==> src/rtl/zoom_2x_frame_controller.sv <==
// Frame sequencer around a 2x nearest-neighbour zoom core: raster-reads the source, starts the core, writes its 2x2 block.
// Latency: 4 cycles of overhead per source pixel plus core time; writes are registered (+1 cycle). No backpressure is applied to the core.
module zoom_2x_frame_controller #(
    parameter int SRC_W  = 160,
    parameter int SRC_H  = 120,
    parameter int SRC_AW = 15,
    parameter int DST_AW = 17
) (
    input  logic              clk,
    input  logic              reset,
    input  logic              start,
    output logic              busy,
    output logic              frame_done,
    output logic              err,
    output logic [SRC_AW-1:0] src_rd_addr,
    input  logic [7:0]        src_rd_data,
    output logic              zoom_start,
    output logic [7:0]        zoom_pixel_in,
    input  logic [7:0]        zoom_pixel_out,
    input  logic              zoom_pixel_valid,
    input  logic [1:0]        zoom_pixel_count,
    input  logic              zoom_done,
    output logic              dst_wr_en,
    output logic [DST_AW-1:0] dst_wr_addr,
    output logic [7:0]        dst_wr_data
);

    localparam int XW = $clog2(SRC_W + 1);
    localparam int YW = $clog2(SRC_H + 1);
    localparam logic [DST_AW-1:0] DST_ROW = DST_AW'(2 * SRC_W);

    typedef enum logic [2:0] {
        S_IDLE,
        S_RD,
        S_WAIT,
        S_GO,
        S_COLLECT,
        S_NEXT,
        S_FIN
    } state_t;

    state_t            state;
    state_t            state_nx;
    logic [XW-1:0]     x;
    logic [YW-1:0]     y;
    logic [2:0]        wr_cnt;
    logic [SRC_AW-1:0] rd_addr;
    logic              x_last;
    logic              last_px;
    logic [DST_AW-1:0] blk_base;
    logic [DST_AW-1:0] pix_addr;

    assign x_last  = (x == XW'(SRC_W - 1));
    assign last_px = x_last && (y == YW'(SRC_H - 1));

    // Top-left of the 2x2 destination block: row 2y, column 2x.
    assign blk_base = ((DST_AW'(y) * DST_ROW) << 1) + (DST_AW'(x) << 1);
    assign pix_addr = blk_base
                    + (zoom_pixel_count[1] ? DST_ROW : '0)
                    + DST_AW'(zoom_pixel_count[0]);

    assign busy        = (state != S_IDLE) && (state != S_FIN);
    assign frame_done  = (state == S_FIN);
    assign zoom_start  = (state == S_GO);
    assign src_rd_addr = rd_addr;

    always_comb begin
        state_nx = state;
        case (state)
            S_IDLE:    if (start) state_nx = S_RD;
            S_RD:      state_nx = S_WAIT;
            S_WAIT:    state_nx = S_GO;
            S_GO:      state_nx = S_COLLECT;
            S_COLLECT: if (zoom_done) state_nx = S_NEXT;
            S_NEXT:    state_nx = last_px ? S_FIN : S_RD;
            S_FIN:     state_nx = S_IDLE;
            default:   state_nx = S_IDLE;
        endcase
    end

    always_ff @(posedge clk) begin
        if (reset) begin
            state         <= S_IDLE;
            x             <= '0;
            y             <= '0;
            wr_cnt        <= '0;
            rd_addr       <= '0;
            zoom_pixel_in <= '0;
            err           <= 1'b0;
            dst_wr_en     <= 1'b0;
            dst_wr_addr   <= '0;
            dst_wr_data   <= '0;
        end else begin
            state     <= state_nx;
            dst_wr_en <= 1'b0;
            case (state)
                S_IDLE: begin
                    if (start) begin
                        err     <= 1'b0;
                        x       <= '0;
                        y       <= '0;
                        rd_addr <= '0;
                    end
                end
                S_WAIT: zoom_pixel_in <= src_rd_data;
                S_GO:   wr_cnt <= '0;
                S_COLLECT: begin
                    if (zoom_pixel_valid) begin
                        dst_wr_en   <= 1'b1;
                        dst_wr_addr <= pix_addr;
                        dst_wr_data <= zoom_pixel_out;
                        wr_cnt      <= wr_cnt + 3'd1;
                    end
                    // A pixel landing with done still counts toward the block total.
                    if (zoom_done && ((wr_cnt + 3'(zoom_pixel_valid)) != 3'd4))
                        err <= 1'b1;
                end
                S_NEXT: begin
                    rd_addr <= rd_addr + 1'b1;
                    if (x_last) begin
                        x <= '0;
                        y <= y + 1'b1;
                    end else begin
                        x <= x + 1'b1;
                    end
                end
                default: ;
            endcase
        end
    end

endmodule

==> config.mk <==
export PLATFORM = ihp-sg13g2
export DESIGN_NAME = zoom_2x_frame_controller
export DESIGN_NICKNAME = d
export VERILOG_FILES = /design/src/rtl/zoom_2x_frame_controller.sv
export SDC_FILE = /design/constraint.sdc
export NUM_CORES = 1
export LEC_CHECK = 0
export BUFFER_PORTS_ARGS = -buffer_cell sg13g2_buf_2
export CAP_MARGIN = 20
export CORE_ASPECT_RATIO = 1.75
export CORE_MARGIN = 20
export CORE_UTILIZATION = 30
export CTS_BUF_LIST = sg13g2_buf_4
export DETAILED_ROUTE_END_ITERATION = 6
export GPL_ROUTABILITY_DRIVEN = 0
export SETUP_SLACK_MARGIN = 0.3
export SLEW_MARGIN = 15
export SYNTH_ARGS = -nofsm -noshare
export SYNTH_HDL_FRONTEND = slang
export SYNTH_SLANG_ARGS = --single-unit
==> constraint.sdc <==
create_clock -name clk -period 2.2 [get_ports clk]
set_clock_uncertainty 0.05 [all_clocks]
set_input_delay 0.33 -clock clk [delete_from_list [all_inputs] [get_ports clk]]
set_output_delay 0.33 -clock clk [all_outputs]
set_load 0.05 [all_outputs]
=== Word level (Yosys, flattened, before mapping) ===
Index checks and enable logic that the tools add are counted.

* Add/subtract/negate cells: 8
* $mul: 1
* Eq/ne operators: 15
* Muxes and demuxes: 19
* Bitwise operators: 1
* Reductions and logical operators: 15

{| class="wikitable"
|+ Operators by type and width
! operator !! count
|-
| 17-bit by 9-bit adder with 17-bit output || 2
|-
| 15-bit one-hot mux with 2 select lines || 1
|-
| 3-bit one-hot mux with 6 select lines || 1
|-
| 17-bit by 1-bit adder with 17-bit output || 1
|-
| 8-bit 2-to-1 mux || 2
|-
| 8-bit one-hot mux with 2 select lines || 1
|-
| 15-bit by 1-bit adder with 15-bit output, second input constant || 1
|-
| 15-bit 2-to-1 mux || 1
|-
| 7-bit 2-to-1 mux || 2
|-
| 7-bit one-hot mux with 2 select lines || 1
|-
| 3-bit 2-to-1 mux || 4
|-
| 7-bit by 3-bit multiplier with 10-bit output, second input constant || 1
|-
| 2-bit != test, second input constant || 5
|-
| 3-bit equality test, second input constant || 3
|-
| 9-bit 2-to-1 mux || 1
|-
| 8-bit by 1-bit adder with 8-bit output, second input constant || 1
|-
| 8-bit equality test, second input constant || 1
|-
| 2-bit AND reduction || 4
|-
| 7-bit by 1-bit adder with 7-bit output, second input constant || 1
|-
| 7-bit equality test, second input constant || 1
|-
| 3-bit by 2-bit equality test with 1-bit output, second input constant || 2
|-
| 3-bit != test, second input constant || 2
|-
| 3-bit one-hot mux with 2 select lines || 1
|-
| 3-bit AND reduction || 2
|-
| 11 further kinds || 17
|}

* Register bits: 71
* Word-level logic and storage cells: 69

=== Longest topological paths before layout ===
* Word-level depth: 5
* Depth in mapped cells: 10

=== Worst setup path after synthesis ===
OpenSTA, ideal clock, no wires.

* Kind: reg-to-reg
* Start point: reg rd_addr[2], in the netlist src_rd_addr[2]
* End point: reg rd_addr[14], in the netlist src_rd_addr[14]
* Library setup time: 0.126 ns
* Arrival time: 1.309 ns
* Data required time: 2.024 ns
* Setup slack: 0.715 ns
* Stages on the path, launching flop included: 9
* Path buffers: 1
* Path through: dfrbpq_1 -> nand3_1 -> buf_1 -> nor4_1 -> and2_1 -> and2_1 -> a21oi_1 -> o21ai_1 -> a21oi_1

* Word-level cells in the longest chain between the ends: 2

{| class="wikitable"
|+ Ends and longest elaborated chain
! item !! RTL line !! RTL
|-
| start: declaration || 47 || <nowiki>logic [SRC_AW-1:0] rd_addr;</nowiki>
|-
| start signal: assignment || 119 || <nowiki>rd_addr <= rd_addr + 1'b1;</nowiki>
|-
| 15-bit by 1-bit adder with 15-bit output || 119 ||
|-
| 15-bit one-hot mux with 2 select lines || 96 || <nowiki>case (state)</nowiki>
|}

No other way between the ends.
A chain may end at the register's enable or synchronous reset.

=== Final worst setup path ===
* Start point: reg y[1]
* End point: reg dst_wr_addr[15]

* Word-level cells in the longest chain between the ends: 4

{| class="wikitable"
|+ Ends and longest elaborated chain
! item !! RTL line !! RTL
|-
| start: declaration || 45 || <nowiki>logic [YW-1:0] y;</nowiki>
|-
| start signal: assignment || 122 || <nowiki>y <= y + 1'b1;</nowiki>
|-
| 7-bit by 3-bit multiplier with 10-bit output || 57 || <nowiki>assign blk_base = ((DST_AW'(y) * DST_ROW) << 1) + (DST_AW'(x) << 1);</nowiki>
|-
| 17-bit by 9-bit adder with 17-bit output || 57 ||
|-
| 17-bit by 9-bit adder with 17-bit output || 59 || <nowiki>+ (zoom_pixel_count[1] ? DST_ROW : '0)</nowiki>
|-
| 17-bit by 1-bit adder with 17-bit output || 60 || <nowiki>+ DST_AW'(zoom_pixel_count[0]);</nowiki>
|-
| end signal: assignment || 110 || <nowiki>dst_wr_addr <= pix_addr;</nowiki>
|-
| end: declaration || 24 || <nowiki>output logic [DST_AW-1:0] dst_wr_addr,</nowiki>
|}

No other way between the ends.

==> impl_metrics.tcl <==
set metrics [dict create \
    status "finished with violations" \
    violations "fanout limit" \
    synthTopCellsByArea "dfrbpq_1 (46%), a21oi_1 (7.7%), nand2_1 (7.5%), o21ai_1 (5.9%), nor2_1 (5.6%)" \
    fillerInstances 1648 \
    cts_tree "built" \
    p_per_area_nw_per_um2 287.6 \
    p_seq_frac 0.689 \
    critPathMaxStageDelay_ns 0.20 \
    drv_cap 0 \
    insertion_delay_ns 0.28 \
    switching_share 0.1783 \
    synth_seq_area_share 0.4593 \
    critPathSlowestCell "buf_1" \
    worst_setup_path_end_kind "flop" \
    cp_data_arrival_time_ns 1.75 \
    die_w_um 160.1 \
    first_global_vias 3664 \
    cp_common_cell "buf_1" \
    cts_root_buf "buf_4" \
    diodes 0 \
    metal4_usage 0.0003418 \
    drc 0 \
    path_cells "buf_1 -> buf_1 -> nand4_1 -> o21ai_1 -> a221oi_1 -> a22oi_1 -> nand3_1 -> and3_1 -> or3_1" \
    cts-resized-gates 0 \
    crit_path_max_fanout 8 \
    top_usage_layer "Metal2" \
    grt_util_metal3 0.07118 \
    synth_cell_types 31 \
    htreeDepth 4 \
    cts_buffers 17 \
    avgSynthCellArea_um2 14.37 \
    drtIter0Drc 141 \
    yosysWarnings 1 \
    vias 3809 \
    finalSetupTns_ns 0 \
    die_area_um2 40060 \
    final_hold_viol_count 0 \
    die_y_um 250.2 \
    worst-endpoint-required_ns 2.32 \
    power_leakage_nw 979.2 \
    synth-seq-cells 71 \
    setup_viol 0 \
    synth_top_area_frac 0.4593 \
    power.internal_mw 2.117 \
    detail_route.wl_per_cell_um 21.41 \
    startpoint_type "flop" \
    track_usage 0.05184 \
    globalRoutemetal2Util 0.1453 \
    yosysTopAreaCell "dfrbpq_1" \
    core-area_um2 24400 \
    crit_type "flop to flop" \
    synthToLayoutAreaGrowth_pct 18.30 \
    period_share 0.7386 \
    synth_common_cells "nand2_1 (78), dfrbpq_1 (71), a21oi_1 (64), nor2_1 (58), o21ai_1 (49)" \
    ir_drop_mv 2.970 \
    drt_wl_total_um 14840 \
    avgViaCountPerCell 5.496 \
    postRouteAntennaNets 0 \
    cts_setup_buffers 0 \
    clock_sinks 71 \
    synth_top_flop_cell "dfrbpq_1" \
    numPortBuffers 75 \
    ff_latch_area_um2 3478 \
    power_switching_mw 0.4596 \
    worst_pin_slew_ns 0.3520 \
    final_layout_size_suffix_gt1_frac 0.1371 \
    cts_hold_buf 0 \
    fmax_mhz 615.4 \
    fin_nets 709 \
    rsz0062_at_grt "no" \
    hold_class "input pin to flop" \
    grt_overflow 0 \
    drt_first_pass_iters 4 \
    synth_cells 527 \
    slew_violations 0 \
    ios 76 \
    hold_slack_ns 0.1612 \
    row_count 54 \
    yosysMostFrequentCell "nand2_1" \
    start_util 0.3104 \
    multiInputGateArea_um2 3587 \
    grt_pass1_wl_um 23560 \
    cts_buffer_depth 2 \
    min_period_ns 1.625 \
    antenna_found_initial 0 \
    ff2ff_setup_slack_ns 0.57 \
    drv_fanout 1 \
    cts.clk_slew.worst_paths_ns 0.05 \
    relSlewSlack 0.8596 \
    syn_area_um2 7573 \
    p_comb_frac 0.073 \
    hpwl_um 11710 \
    grt_max_degree 17 \
    p_clk_frac 0.238 \
    tap_cells 0 \
]
flip-flops by register name (all words and copies together), names as in the netlist:
register,cells
y,7
dst_wr_data,8
dst_wr_en,1
state,3
err,1
x,8
src_rd_addr,15
dst_wr_addr,17
wr_cnt,3
zoom_pixel_in,8
routing by layer:
layer | vias to the layer above | wire length (um)
Metal5 | - | 0
Metal2 | 1633 | 8422
Metal3 | 77 | 5992
Metal1 | 2099 | -
Metal4 | 0 | 421
worst max-delay path: cells and delay by family (launching register included):
kind	cells	cell delay, ns
buffers and inverters	2	0.36
AOI/OAI and AO/OA	3	0.33
DFF	1	0.19
and+or+nand+nor	4	0.57
cell usage in the layout, fill, tap and decap left out, types with 2 or more instances in the layout:
cell type | Yosys | layout
nor2_1 | 58 | 58
nand4_1 | 11 | 11
nand3b_1 | 10 | 10
and3_1 | 5 | 5
nor2b_1 | 5 | 5
a221oi_1 | 3 | 3
a22oi_1 | 15 | 15
or2_1 | 5 | 5
a21oi_1 | 64 | 64
nand2_1 | 78 | 78
xor2_1 | 7 | 7
o21ai_1 | 49 | 49
and4_1 | 2 | 2
or3_1 | 2 | 2
nand3_1 | 20 | 20
nor4_1 | 5 | 5
buf_1 | 29 | 39
xnor2_1 | 17 | 17
nand2b_1 | 9 | 9
buf_2 | 13 | 76
and2_1 | 14 | 14
inv_1 | 19 | 28
nor3_1 | 8 | 8
buf_4 | 1 | 17
dfrbpq_1 | 71 | 71
tiehi | 1 | 71
final cells by class:
cell class	count	area share
clock buffers	17	0.02754
flip-flops and latches	71	0.3882
inverters	20	0.01235
multi-input cells	390	0.4004
repair buffers	115	0.1085
tie cells	71	0.05751
clock inverters	9	0.005468
power groups by stage:
stage	Combinational (mW)	Sequential (mW)	Clock, mW
finish	0.187	1.78	0.614
detailed placement	0.188	1.80	0
floorplan	0.108	1.82	0
CTS	0.189	1.78	0.645
global route	0.209	1.77	0.704
global placement	0.187	1.80	0
final timing paths:
kind,start,to,cells past startpoint
worst max-delay path,y[1],dst_wr_addr[15],9
worst min-delay path,zoom_pixel_out[4],dst_wr_data[4],3
worst max register to register,y[1],dst_wr_addr[15],9
worst min register to register,dst_wr_addr[14],dst_wr_addr[14],2
stage by stage:
step,instance area [um^2],utilization,worst slack [ns],power (mW),instances
2_1_floorplan,8081,-,0.7155,1.927,597
3_3_place_gp,8664,0.3551,0.6069,1.987,667
3_5_place_dp,8664,0.3551,0.5755,1.988,667
4_1_cts,8960,0.3672,0.5484,2.609,693
5_1_grt,8960,0.3672,0.4122,2.686,693
6_report,8960,0.3672,0.5750,2.577,693
cell families (layout without fill, tap and decap cells):
logic type / after synthesis / after routing / synth area share
XOR/XNOR: 24 / 24 / 0.04600
AND/OR/NAND/NOR: 233 / 233 / 0.2609
other: 1 / 71 / 0.0009584
AO/OA/AOI/OAI: 132 / 132 / 0.1643
multiplexers: 1 / 1 / 0.002396
flip-flops: 71 / 71 / 0.4593
buffers and inverters: 65 / 161 / 0.06613
(Power assumes the default switching activity.)
